File: src/rtl/counter_ctrl.sv
// rtl/counter_ctrl.sv - start/pause/stop sequencer for a 0..limit up-counter
// Optional build macro COUNTER_CTRL_AUTORELOAD_EN: DONE restarts the run instead of returning to IDLE.
module counter_ctrl #(
  parameter int WIDTH = 4
) (
  input  logic             clk,
  input  logic             rst,
  input  logic             start,
  input  logic             stop,
  input  logic             pause,
  input  logic [WIDTH-1:0] limit,
  output logic [WIDTH-1:0] q,
  output logic             busy,
  output logic             done,
  output logic [1:0]       state
);

  typedef enum logic [1:0] {
    IDLE  = 2'd0,
    RUN   = 2'd1,
    PAUSE = 2'd2,
    DONE  = 2'd3
  } state_t;

  state_t           state_q, state_d;
  logic [WIDTH-1:0] q_q, q_d;
  logic [WIDTH-1:0] limit_q, limit_d;
  logic             busy_q, busy_d;
  logic             done_q, done_d;

  always_comb begin
    state_d = state_q;
    q_d     = q_q;
    limit_d = limit_q;
    case (state_q)
      IDLE: begin
        if (start) begin
          limit_d = limit;
          q_d     = '0;
          state_d = RUN;
        end
      end
      RUN: begin
        // The terminal compare precedes the increment, so q never wraps.
        if (stop) begin
          state_d = IDLE;
        end else if (pause) begin
          state_d = PAUSE;
        end else if (q_q == limit_q) begin
          state_d = DONE;
        end else begin
          q_d = q_q + WIDTH'(1);
        end
      end
      PAUSE: begin
        if (stop) begin
          state_d = IDLE;
        end else if (!pause) begin
          state_d = RUN;
        end
      end
      DONE: begin
`ifdef COUNTER_CTRL_AUTORELOAD_EN
        if (stop) begin
          state_d = IDLE;
        end else begin
          limit_d = limit;
          q_d     = '0;
          state_d = RUN;
        end
`else
        state_d = IDLE;
`endif
      end
      default: state_d = IDLE;
    endcase
    busy_d = (state_d != IDLE);
    done_d = (state_d == DONE);
  end

  always_ff @(posedge clk) begin
    if (!rst) begin
      state_q <= IDLE;
      q_q     <= '0;
      limit_q <= '0;
      busy_q  <= 1'b0;
      done_q  <= 1'b0;
    end else begin
      state_q <= state_d;
      q_q     <= q_d;
      limit_q <= limit_d;
      busy_q  <= busy_d;
      done_q  <= done_d;
    end
  end

  assign q     = q_q;
  assign busy  = busy_q;
  assign done  = done_q;
  assign state = state_q;

endmodule

File: config.mk
export PLATFORM = ihp-sg13g2
export DESIGN_NAME = counter_ctrl
export DESIGN_NICKNAME = d
export VERILOG_FILES = /design/src/rtl/counter_ctrl.sv
export SDC_FILE = /design/constraint.sdc
export NUM_CORES = 1
export LEC_CHECK = 0
export BUFFER_PORTS_ARGS = -buffer_cell sg13g2_buf_2
export CAP_MARGIN = 20
export CELL_PAD_IN_SITES_DETAIL_PLACEMENT = 1
export CELL_PAD_IN_SITES_GLOBAL_PLACEMENT = 1
export CORE_AREA = 18 18 81 84
export CTS_CLUSTER_DIAMETER = 80
export DETAILED_ROUTE_END_ITERATION = 16
export DIE_AREA = 0 0 99 102
export PLACE_DENSITY_LB_ADDON = 0.1
export SETUP_SLACK_MARGIN = 0.05
export SYNTH_ARGS = -nofsm -noshare
export SYNTH_HDL_FRONTEND = slang
export SYNTH_SLANG_ARGS = --single-unit
File: constraint.sdc
create_clock -name clk -period 1.9 [get_ports clk]
set_input_delay 0.38 -clock clk [delete_from_list [all_inputs] [get_ports clk]]
set_output_delay 0.38 -clock clk [all_outputs]
set_load 0.005 [all_outputs]
==> reports/metrics.yaml, run 1 <==
status: "finished clean"
clock_latency_ps: 170
synthSimpleGateAreaFrac_pct: 27.3
tightest_slew_ps: 213
setup_violations: 0
synth_cell_types: 24
ys_ff_latch: 12
hpwl_um: 1810
drt_first_pass_iters: 4
slew_headroom_pct: 91.5
drt_wl_total_um: 2280
postCtsSetupBuffers: 0
crit_type: "reg -> reg"
tritoncts: "done"
grt.overflow.total: 0
core_area_um2: 4010
hold_class: "reg -> reg"
avgRoutedWirePerCell_um: 22.1
hold_viol: 0
ys_seq_area_share_pct: 50.8
port_buffers: 16
clock.fmax_mhz: 879
post_cts_resized: 0
drv_cap: 0
htreeDepth: 1
irDropWorstVdd_mv: 2.45
leakage_nw: 156
grt_pass1_vias: 570
critPathMaxFanout: 8
grt_max_degree: 9
clock-skew-final_ps: 11.1
synthToLayoutAreaGrowth_pct: 22.4
rows: 17
place_inst: 100
ant_nets: 0
arrival_ps: 1180
synth_comb_area_leader: "simple AND/OR/NAND/NOR gates"
power.density_nw_per_um2: 346
ff2ff_path_depth: 5
grt_usage_pct: 3.39
clock_path_buffers: 2
critPathRequiredTime_ps: 1940
drive_gt1_share_pct: 22.3
min_period_over_period_pct: 59.9
die-area_um2: 10100
drv_slew: 0
fill_cells: 307
grt_pass1_wl_um: 3610
synth_compound_area_share_pct: 12.7
start_util_pct: 28.9
ctsHoldBuffers: 0
yosys.area_share.xor_xnor_pct: 5.02
ioPinCount: 17
drt_iter0_markers: 21
die_h_um: 102
die_x_um: 99
rsz0062_at_grt: "false"
grt_antenna_before_repair: 0
place.gp.congestion: 0.470
yosysWarningCount: 1
avgSynthCellArea_um2: 16.1
startpoint_type: "flop"
cts_made_buffers: 3
synth_mux_area_share_pct: 1.57
routed_via_density: 5.02
remaining_drc_errors: 0
netlist_instances: 72
antenna_cells: 0
clk_pin_slew_ps: 80
root_buffer: "buf_2"
taps: 0
nets: 114
endpoint_kind: "flop"
worst_hold_path.num_cells: 2
vias: 517
drv_fanout: 0
synth_area_um2: 1160
tns_ps: 0
layout_min_cycle_time_ps: 1140
cts_sinks: 12
instances_no_fill: 103
final timing paths:
check | startpoint | to | slack [ps]
setup / recovery | q[0]$_SDFFE_PN0P_ | done$_SDFF_PN0_ | 760
setup reg to reg | q[0]$_SDFFE_PN0P_ | done$_SDFF_PN0_ | 760
hold reg to reg | limit_q[3]$_SDFFE_PN0P_ | limit_q[3]$_SDFFE_PN0P_ | 320
hold / removal | limit_q[3]$_SDFFE_PN0P_ | limit_q[3]$_SDFFE_PN0P_ | 320
through the flow:
step / setup WS (ps) / hold WS (ps) / cell area [µm²] / util, % / total power, mW
6_report: 763 / 316 / 1420 / 35.3 / 0.490
2_1_floorplan: 856 / 285 / 1240 / - / 0.393
3_5_place_dp: 714 / 302 / 1390 / 34.7 / 0.413
5_1_grt: 579 / 346 / 1420 / 35.3 / 0.511
4_1_cts: 738 / 326 / 1420 / 35.3 / 0.498
3_3_place_gp: 746 / 299 / 1390 / 34.7 / 0.412
layout by cell type (no fill, tap or decap), drive strengths merged:
master and instances:
nand2b 3, nor2b 3, nand3 2, a21o 1
nor3 1, and4 1, or2 1, nand2 11
a221oi 1, buf 20, o21ai 5, and2 4
nor2 4, xnor2 4, mux2 1, inv 4
nand4 4, dfrbpq 12, tiehi 12, a22oi 1
a21oi 7, nand3b 1
logic make-up (layout without fill, tap and decap cells):
group,after synthesis,in the layout
compound gates,15,15
xor+xnor,4,4
buf+inv,4,24
flops,12,12
mux,1,1
other cells,1,12
simple gates,35,35
power by group:
part / switching [mW] / internal (mW)
clock: 0.0526 / 0.0317
combinational: 0.0278 / 0.0210
sequential: 0.00534 / 0.352
cell usage after synthesis:
cell / number / area, µm²
dfrbpq_1: 12 / 588
nand2_1: 11 / 79.8
a21oi_1: 7 / 63.5
o21ai_1: 5 / 45.4
nand4_1: 4 / 43.5
xnor2_1: 4 / 58.1
and2_1: 3 / 27.2
inv_1: 3 / 16.3
nand2b_1: 3 / 27.2
nor2b_1: 3 / 27.2
nand3_1: 2 / 18.1
nor2_1: 2 / 14.5
nor2_2: 2 / 21.8
a21o_1: 1 / 12.7
a221oi_1: 1 / 14.5
a22oi_1: 1 / 10.8
and2_2: 1 / 10.9
and4_1: 1 / 14.5
inv_2: 1 / 7.26
mux2_1: 1 / 18.1
nand3b_1: 1 / 12.7
nor3_1: 1 / 9.07
or2_1: 1 / 9.07
tiehi: 1 / 7.26
critical path, stage by stage (launching register included):
cell and delay, ps:
dfrbpq_1 280, xnor2_1 140, nand4_1 190, o21ai_1 150, nand3b_1 170, nor2_1 80
final cells by class:
class                   instances  area [µm²]  share of cell area, %
clock buffers                   3        27.2                   1.92
inverters                       4        23.6                   1.66
multi-input cells              55         539                   38.0
flip-flops and latches         12         588                   41.5
tie cells                      12        87.1                   6.15
repair buffers                 17         152                   10.8
layer usage:
layer / vias to the layer above / share of wire [%] / global-route usage (%) / wire (µm)
Metal1: 306 / - / - / -
Metal3: 0 / 43 / 4.87 / 983
Metal5: - / 0 / 0 / 0
Metal2: 211 / 57 / 9.12 / 1290
Metal4: 0 / 0 / 0 / 0
registers in the layout, indices dropped and copies added (netlist names):
register,flops
state,2
busy,1
done,1
limit_q,4
q,4
Power figures use the tool's default switching activity.
==> run 2, diff against run 1 <==
--- a/config.mk
+++ b/config.mk
@@ -5,6 +5,7 @@
 export SDC_FILE = /design/constraint.sdc
 export NUM_CORES = 1
 export LEC_CHECK = 0
+export ABC_AREA = 1
 export BUFFER_PORTS_ARGS = -buffer_cell sg13g2_buf_2
 export CAP_MARGIN = 20
 export CELL_PAD_IN_SITES_DETAIL_PLACEMENT = 1
==> constraint.sdc (replaced) <==
create_clock -name clk -period 1.2 [get_ports clk]
set_input_delay 0.24 -clock clk [delete_from_list [all_inputs] [get_ports clk]]
set_output_delay 0.24 -clock clk [all_outputs]
set_load 0.005 [all_outputs]
==> run 2 against run 1 <==
Global-route usage down 0.21 points. Combinational power up 48%. Core utilization down 0.27 points. Highest routed layer is now Metal4. Largest power group unchanged. Critical path depth unchanged. First-iteration DRC count up 43%. Synthesized cell count up 5.6%. Cell count up 2.9%. Clock-buffer cell count unchanged. Sequential cell count unchanged. Register-to-register slack worse by 520 ps. Wire length down 14%. Worst hold slack worse by 50 ps.
==> reports/metrics.yaml, run 2 <==
status: "finished clean"
r2r-start: "state[0]$_SDFF_PN0_"
root_buffer: "buf_2"
die-area_um2: 10100  # unchanged
port_buffers: 16  # unchanged
ff2ff_path_depth: 5  # unchanged
grt.overflow.total: 0  # unchanged
core_area_um2: 4010  # unchanged
cp.buffers_inverters: 2  # +2
rsz0062_at_grt: "false"
hold_viol: 0  # unchanged
vias: 485  # -6.2%
drive_gt1_share_pct: 28.3  # +6.0 points
ctsHoldBuffers: 0  # unchanged
avgRoutedWirePerCell_um: 18.5  # -17%
nets: 117  # +2.6%
power.density_nw_per_um2: 545  # +58%
layout_min_cycle_time_ps: 958  # -179 ps
drv_fanout: 0  # unchanged
r2r_slack_ps: 240  # -520 ps
grt_usage_pct: 3.18  # -0.21 points
synthTopCellsByCount: "12 x dfrbpq_1, 10 x a21oi_1, 10 x inv_1"
htreeDepth: 1  # unchanged
critPathRequiredTime_ps: 1250  # -690 ps
hold_end: "q[0]$_SDFFE_PN0P_"
place.gp.congestion: 0.471  # +0.32%
die_h_um: 102  # unchanged
wl_metal4_um: 9  # +9 µm
clk_pin_slew_ps: 70  # about the same
drt_first_pass_iters: 3  # -1
crit_slowest_cell: "dfrbpq_1"
grt_pass1_vias: 563  # -1.2%
post_cts_resized: 0  # unchanged
wl_metal2_um: 1140  # -12%
tritoncts: "done"
setup_violations: 0  # unchanged
min_period_over_period_pct: 79.9  # +20 points
synthFlopType: "dfrbpq_1"
irDropWorstVdd_mv: 2.30  # -6.2%
hpwl_um: 1600  # -12%
routed_via_density: 4.58  # -8.8%
hold_class: "in -> reg"
ys_ff_latch: 12  # unchanged
grt_pass1_wl_um: 3460  # -4.4%
drt_wl_total_um: 1960  # -14%
arrival_ps: 1010  # -170 ps
remaining_drc_errors: 0  # unchanged
grt_max_degree: 9  # unchanged
cts_made_buffers: 3  # unchanged
power_uw: 766  # +56%
crit_type: "reg -> reg"
synthMostInstantiatedCell: "dfrbpq_1"
postCtsSetupBuffers: 0  # unchanged
most-common-layout-cells: "19 x buf_2, 12 x dfrbpq_1, 12 x tiehi, 10 x inv_1, 10 x a21oi_1"
die_x_um: 99  # unchanged
yosysWarningCount: 1  # unchanged
ant_nets: 0  # unchanged
hold_path_startpoint: "rst"
synth_cell_types: 17  # -29%
rows: 17  # unchanged
yosys.area.top_type: "dfrbpq_1"
grt_antenna_before_repair: 0  # unchanged
critPathTopFamily: "flip-flops"
worst_hold_path.num_cells: 3  # +1
avgSynthCellArea_um2: 15.3  # -5.0%
synthToLayoutAreaGrowth_pct: 21.1
taps: 0  # unchanged
drv_cap: 0  # unchanged
crit_chain: "inv_2, nand3_1, buf_1, o21ai_1, a21oi_1"
yosysTopAreaCellShare_pct: 50.6  # -0.16 points
critPathMaxFanout: 8  # unchanged
tightest_slew_ps: 254  # +40.8 ps
tns_ps: 0  # unchanged
layout_commonest_cell: "buf_2"
clock-skew-final_ps: 3.94  # -7.13 ps
synth_area_leaders: "dfrbpq_1 51%, a21oi_1 7.8%, xor2_1 5.0%"
clock.fmax_mhz: 1040  # +19%
route.metal3.wl_um: 802  # -18%
cp_slowest_stage_delay_ps: 230  # -50 ps
ioPinCount: 17  # unchanged
drv_slew: 0  # unchanged
r2r-end: "limit_q[1]$_SDFFE_PN0P_"
synth_area_um2: 1160  # +0.31%
antenna_cells: 0  # unchanged
fill_cells: 312  # +1.6%
clock_latency_ps: 170  # about the same
clock_path_buffers: 2  # unchanged
drt_iter0_markers: 30  # +43%
endpoint_kind: "flop"
start_util_pct: 29.0  # +0.091 points
cts_sinks: 12  # unchanged
slew_headroom_pct: 89.9  # -1.6 points
ys_seq_area_share_pct: 50.6  # -0.16 points
netlist_instances: 76  # +5.6%
leakage_nw: 156  # +0.30%
startpoint_type: "flop"
-- run 2: cell types whose count changed after synthesis, moves of 2 or more --
| cell | previous run | this run |
|---|---|---|
| and2_1 | 3 | 0 |
| nor2_2 | 2 | 4 |
| a21oi_1 | 7 | 10 |
| nand4_1 | 4 | 0 |
| nand2_1 | 11 | 5 |
| nor3_1 | 1 | 3 |
| nand2_2 | 0 | 5 |
| nand3_1 | 2 | 4 |
| xnor2_1 | 4 | 1 |
| inv_1 | 3 | 10 |
| xor2_1 | 0 | 4 |
-- run 2: how the worst max path moves through the flow --
stage                   startpoint                      end  slack [ps]  cells past startpoint
2_1_floorplan    q[0]$_SDFFE_PN0P_        q[1]$_SDFFE_PN0P_         410                      7
3_3_place_gp                 start  limit_q[1]$_SDFFE_PN0P_         220                      5
3_5_place_dp                 start  limit_q[0]$_SDFFE_PN0P_         180                      5
4_1_cts        state[0]$_SDFF_PN0_  limit_q[0]$_SDFFE_PN0P_         220                      5
5_1_grt        state[0]$_SDFF_PN0_  limit_q[0]$_SDFFE_PN0P_          70                      5
6_report       state[0]$_SDFF_PN0_  limit_q[1]$_SDFFE_PN0P_         240                      5
-- run 2: metrics by stage --
step / cell area [µm²] / hold WS, ps / util, % / setup slack [ps] / std cells
floorplan: 1240 / 272 / - / 411 / 87
global placement: 1380 / 288 / 34.4 / 215 / 103
detailed placement: 1380 / 289 / 34.4 / 183 / 103
CTS: 1410 / 261 / 35.1 / 221 / 106
global route: 1410 / 249 / 35.1 / 73.6 / 106
finish: 1410 / 266 / 35.1 / 242 / 106
-- run 2: layout make-up --
cell class	instances	area, µm²	share of cell area [%]
flip-flops and latches	12	588	41.8
multi-input cells	50	483	34.3
repair buffers	17	152	10.8
tie cells	12	87.1	6.19
inverters	12	68.9	4.90
clock buffers	3	27.2	1.94
-- run 2: routing by layer --
metal | track usage, % | up-vias | part of all wire (%)
Metal5 | 0 | - | 0
Metal4 | 0 | 0 | 0.46
Metal3 | 4.76 | 5 | 41
Metal2 | 8.32 | 184 | 58
Metal1 | - | 296 | -
-- run 2: power by group --
group	internal (mW)	total (mW)	switching, mW
registers	0.558	0.566	0.00795
clock network	0.0501	0.128	0.0783
logic	0.0305	0.0720	0.0415
total	0.639	0.766	0.128
-- run 2: worst min-delay path, delay by kind of cell --
family | cells | cell delay, ps
AOI/OAI and AO/OA | 1 | 30
and+or+nand+nor | 1 | 50
buffers and inverters | 1 | 90
-- run 2: cell families after synthesis --
logic type,Yosys count,share of synthesized area [%]
AOI/OAI and AO/OA,15,11.7
xor gates and xnor gates,5,6.25
buffers and inverters,13,7.19
DFF,12,50.6
other,1,0.625
and+or+nand+nor,30,23.6
==> run 3, diff against run 2 <==
==> constraint.sdc (replaced) <==
create_clock -name clk -period 1 [get_ports clk]
set_input_delay 0.2 -clock clk [delete_from_list [all_inputs] [get_ports clk]]
set_output_delay 0.2 -clock clk [all_outputs]
set_load 0.005 [all_outputs]
==> run 3 against run 2 <==
Combinational power increased by 27%. Critical path depth unchanged. Register-to-register slack got worse by 120 ps. Critical path type unchanged. Critical endpoint is now limit_q[2]$_SDFFE_PN0P_. Largest cell class unchanged.
==> reports/metrics.yaml, run 3 (synthesized netlist as in run 2, its figures left out) <==
most-common-layout-cells: "20 x buf_2, 12 x tiehi, 10 x inv_1, 10 x a21oi_1"
avgRoutedWirePerCell_um: 19.7  # +6.6%
port_buffers: 16  # unchanged
ff2ff_path_depth: 5  # unchanged
hpwl_um: 1750  # +9.3%
grt_antenna_before_repair: 0  # unchanged
clk_pin_slew_ps: 70  # about the same
startpoint_type: "flop"
r2r-end: "limit_q[2]$_SDFFE_PN0P_"
remaining_drc_errors: 0  # unchanged
postCtsSetupBuffers: 0  # unchanged
endpoint_kind: "flop"
clock_path_buffers: 2  # unchanged
wl_metal2_um: 1270  # +11%
grt_pass1_wl_um: 3460  # unchanged
drv_fanout: 0  # unchanged
cts_sinks: 12  # unchanged
vias: 526  # +8.5%
drt_first_pass_iters: 3  # unchanged
critPathMaxFanout: 8  # unchanged
setup_violations: 0  # unchanged
die-area_um2: 10100  # unchanged
drt_iter0_markers: 27  # -10%
top_layer_used: "Metal4"
power.density_nw_per_um2: 650  # +19%
drv_slew: 0  # unchanged
hold_viol: 0  # unchanged
clock_latency_ps: 170  # about the same
r2r-start: "state[1]$_SDFF_PN0_"
nets: 119  # +1.7%
clock.fmax_mhz: 1140  # +8.9%
grt_max_degree: 9  # unchanged
synthToLayoutAreaGrowth_pct: 23.4
rsz0062_at_grt: "false"
core_area_um2: 4010  # unchanged
whs_ps: 219  # -46.4 ps
drive_gt1_share_pct: 34.3  # +6.0 points
htreeDepth: 1  # unchanged
fin_util_pct: 35.7  # +0.68 points
wl_metal4_um: 2  # -78%
hold_class: "in -> reg"
route.metal3.wl_um: 850  # +6.0%
layout_min_cycle_time_ps: 880  # -78.1 ps
hold_path_startpoint: "rst"
stdcell_area_um2: 1430  # +1.9%
root_buffer: "buf_2"
place.gp.congestion: 0.470  # -0.23%
routed_via_density: 4.87  # +6.4%
tns_ps: 0  # unchanged
critPathRequiredTime_ps: 1060  # -190 ps
antenna_cells: 0  # unchanged
leakage_nw: 155  # -0.79%
die_h_um: 102  # unchanged
ant_nets: 0  # unchanged
worst_hold_path.num_cells: 3  # unchanged
layout_commonest_cell: "buf_2"
grt_usage_pct: 3.25  # +0.073 points
min_period_over_period_pct: 88.0  # +8.2 points
r2r_slack_ps: 120  # -120 ps
tritoncts: "done"
tightest_slew_ps: 199  # -54.6 ps
grt_pass1_vias: 559  # -0.71%
rows: 17  # unchanged
grt.overflow.total: 0  # unchanged
die_x_um: 99  # unchanged
cts_made_buffers: 3  # unchanged
arrival_ps: 940  # -70 ps
place_area_um2: 1390  # +1.1%
status: "finished clean"
hold_end: "limit_q[1]$_SDFFE_PN0P_"
start_util_pct: 29.0  # unchanged
ioPinCount: 17  # unchanged
drv_cap: 0  # unchanged
slew_headroom_pct: 92.1  # +2.2 points
irDropWorstVdd_mv: 4.39  # +91%
clock-skew-final_ps: 3.12  # -0.819 ps
crit_type: "reg -> reg"
taps: 0  # unchanged
drt_wl_total_um: 2130  # +8.6%
-- run 3: how the worst max path moves through the flow --
stage	from	endpoint	slack, ps	cells after the start
after CTS	state[1]$_SDFF_PN0_	limit_q[2]$_SDFFE_PN0P_	50	5
after global placement	start	limit_q[3]$_SDFFE_PN0P_	80	5
final	state[1]$_SDFF_PN0_	limit_q[2]$_SDFFE_PN0P_	120	5
after global routing	state[1]$_SDFF_PN0_	limit_q[2]$_SDFFE_PN0P_	50	5
after detailed placement	start	limit_q[2]$_SDFFE_PN0P_	40	5
after floorplan	q[0]$_SDFFE_PN0P_	q[1]$_SDFFE_PN0P_	210	7
-- run 3: cell type report --
cell class / count / area (µm²)
inverters: 12 / 68.9
multi-input cells: 50 / 483
fillers: 306 / 2580
flip-flops and latches: 12 / 599
clock buffers: 3 / 27.2
repair buffers: 19 / 169
tie cells: 12 / 87.1
-- run 3: power breakdown --
part | total (mW) | internal, mW | switching, mW
sequential | 0.681 | 0.672 | 0.00955
clock | 0.159 | 0.0602 | 0.0984
combinational | 0.0913 | 0.0388 | 0.0525
-- run 3: critical path, stage by stage, from the launching register on --
cell	delay (ps)
dfrbpq_2	210
inv_2	40
nand3_1	190
buf_2	170
o21ai_1	120
a21oi_1	50
-- run 3: through the flow --
step | std cells | power, mW | worst slack [ps]
floorplan | 87 | 0.749 | 211
global placement | 105 | 0.782 | 77.0
detailed placement | 105 | 0.783 | 43.4
CTS | 108 | 0.941 | 53.4
global route | 108 | 0.981 | 51.3
finish | 108 | 0.931 | 120
-- run 3: routing by layer --
metal / global-route usage (%) / up-vias
Metal5: 0 / -
Metal4: 0 / 0
Metal3: 4.53 / 2
Metal2: 8.93 / 222
Metal1: - / 302
-- run 3: repair_timing --
item / 4_1_cts / 5_1_grt
resized for setup: 0 / 7
endpoints found under the setup margin: 0 / 11
hold buffers: 0 / 0
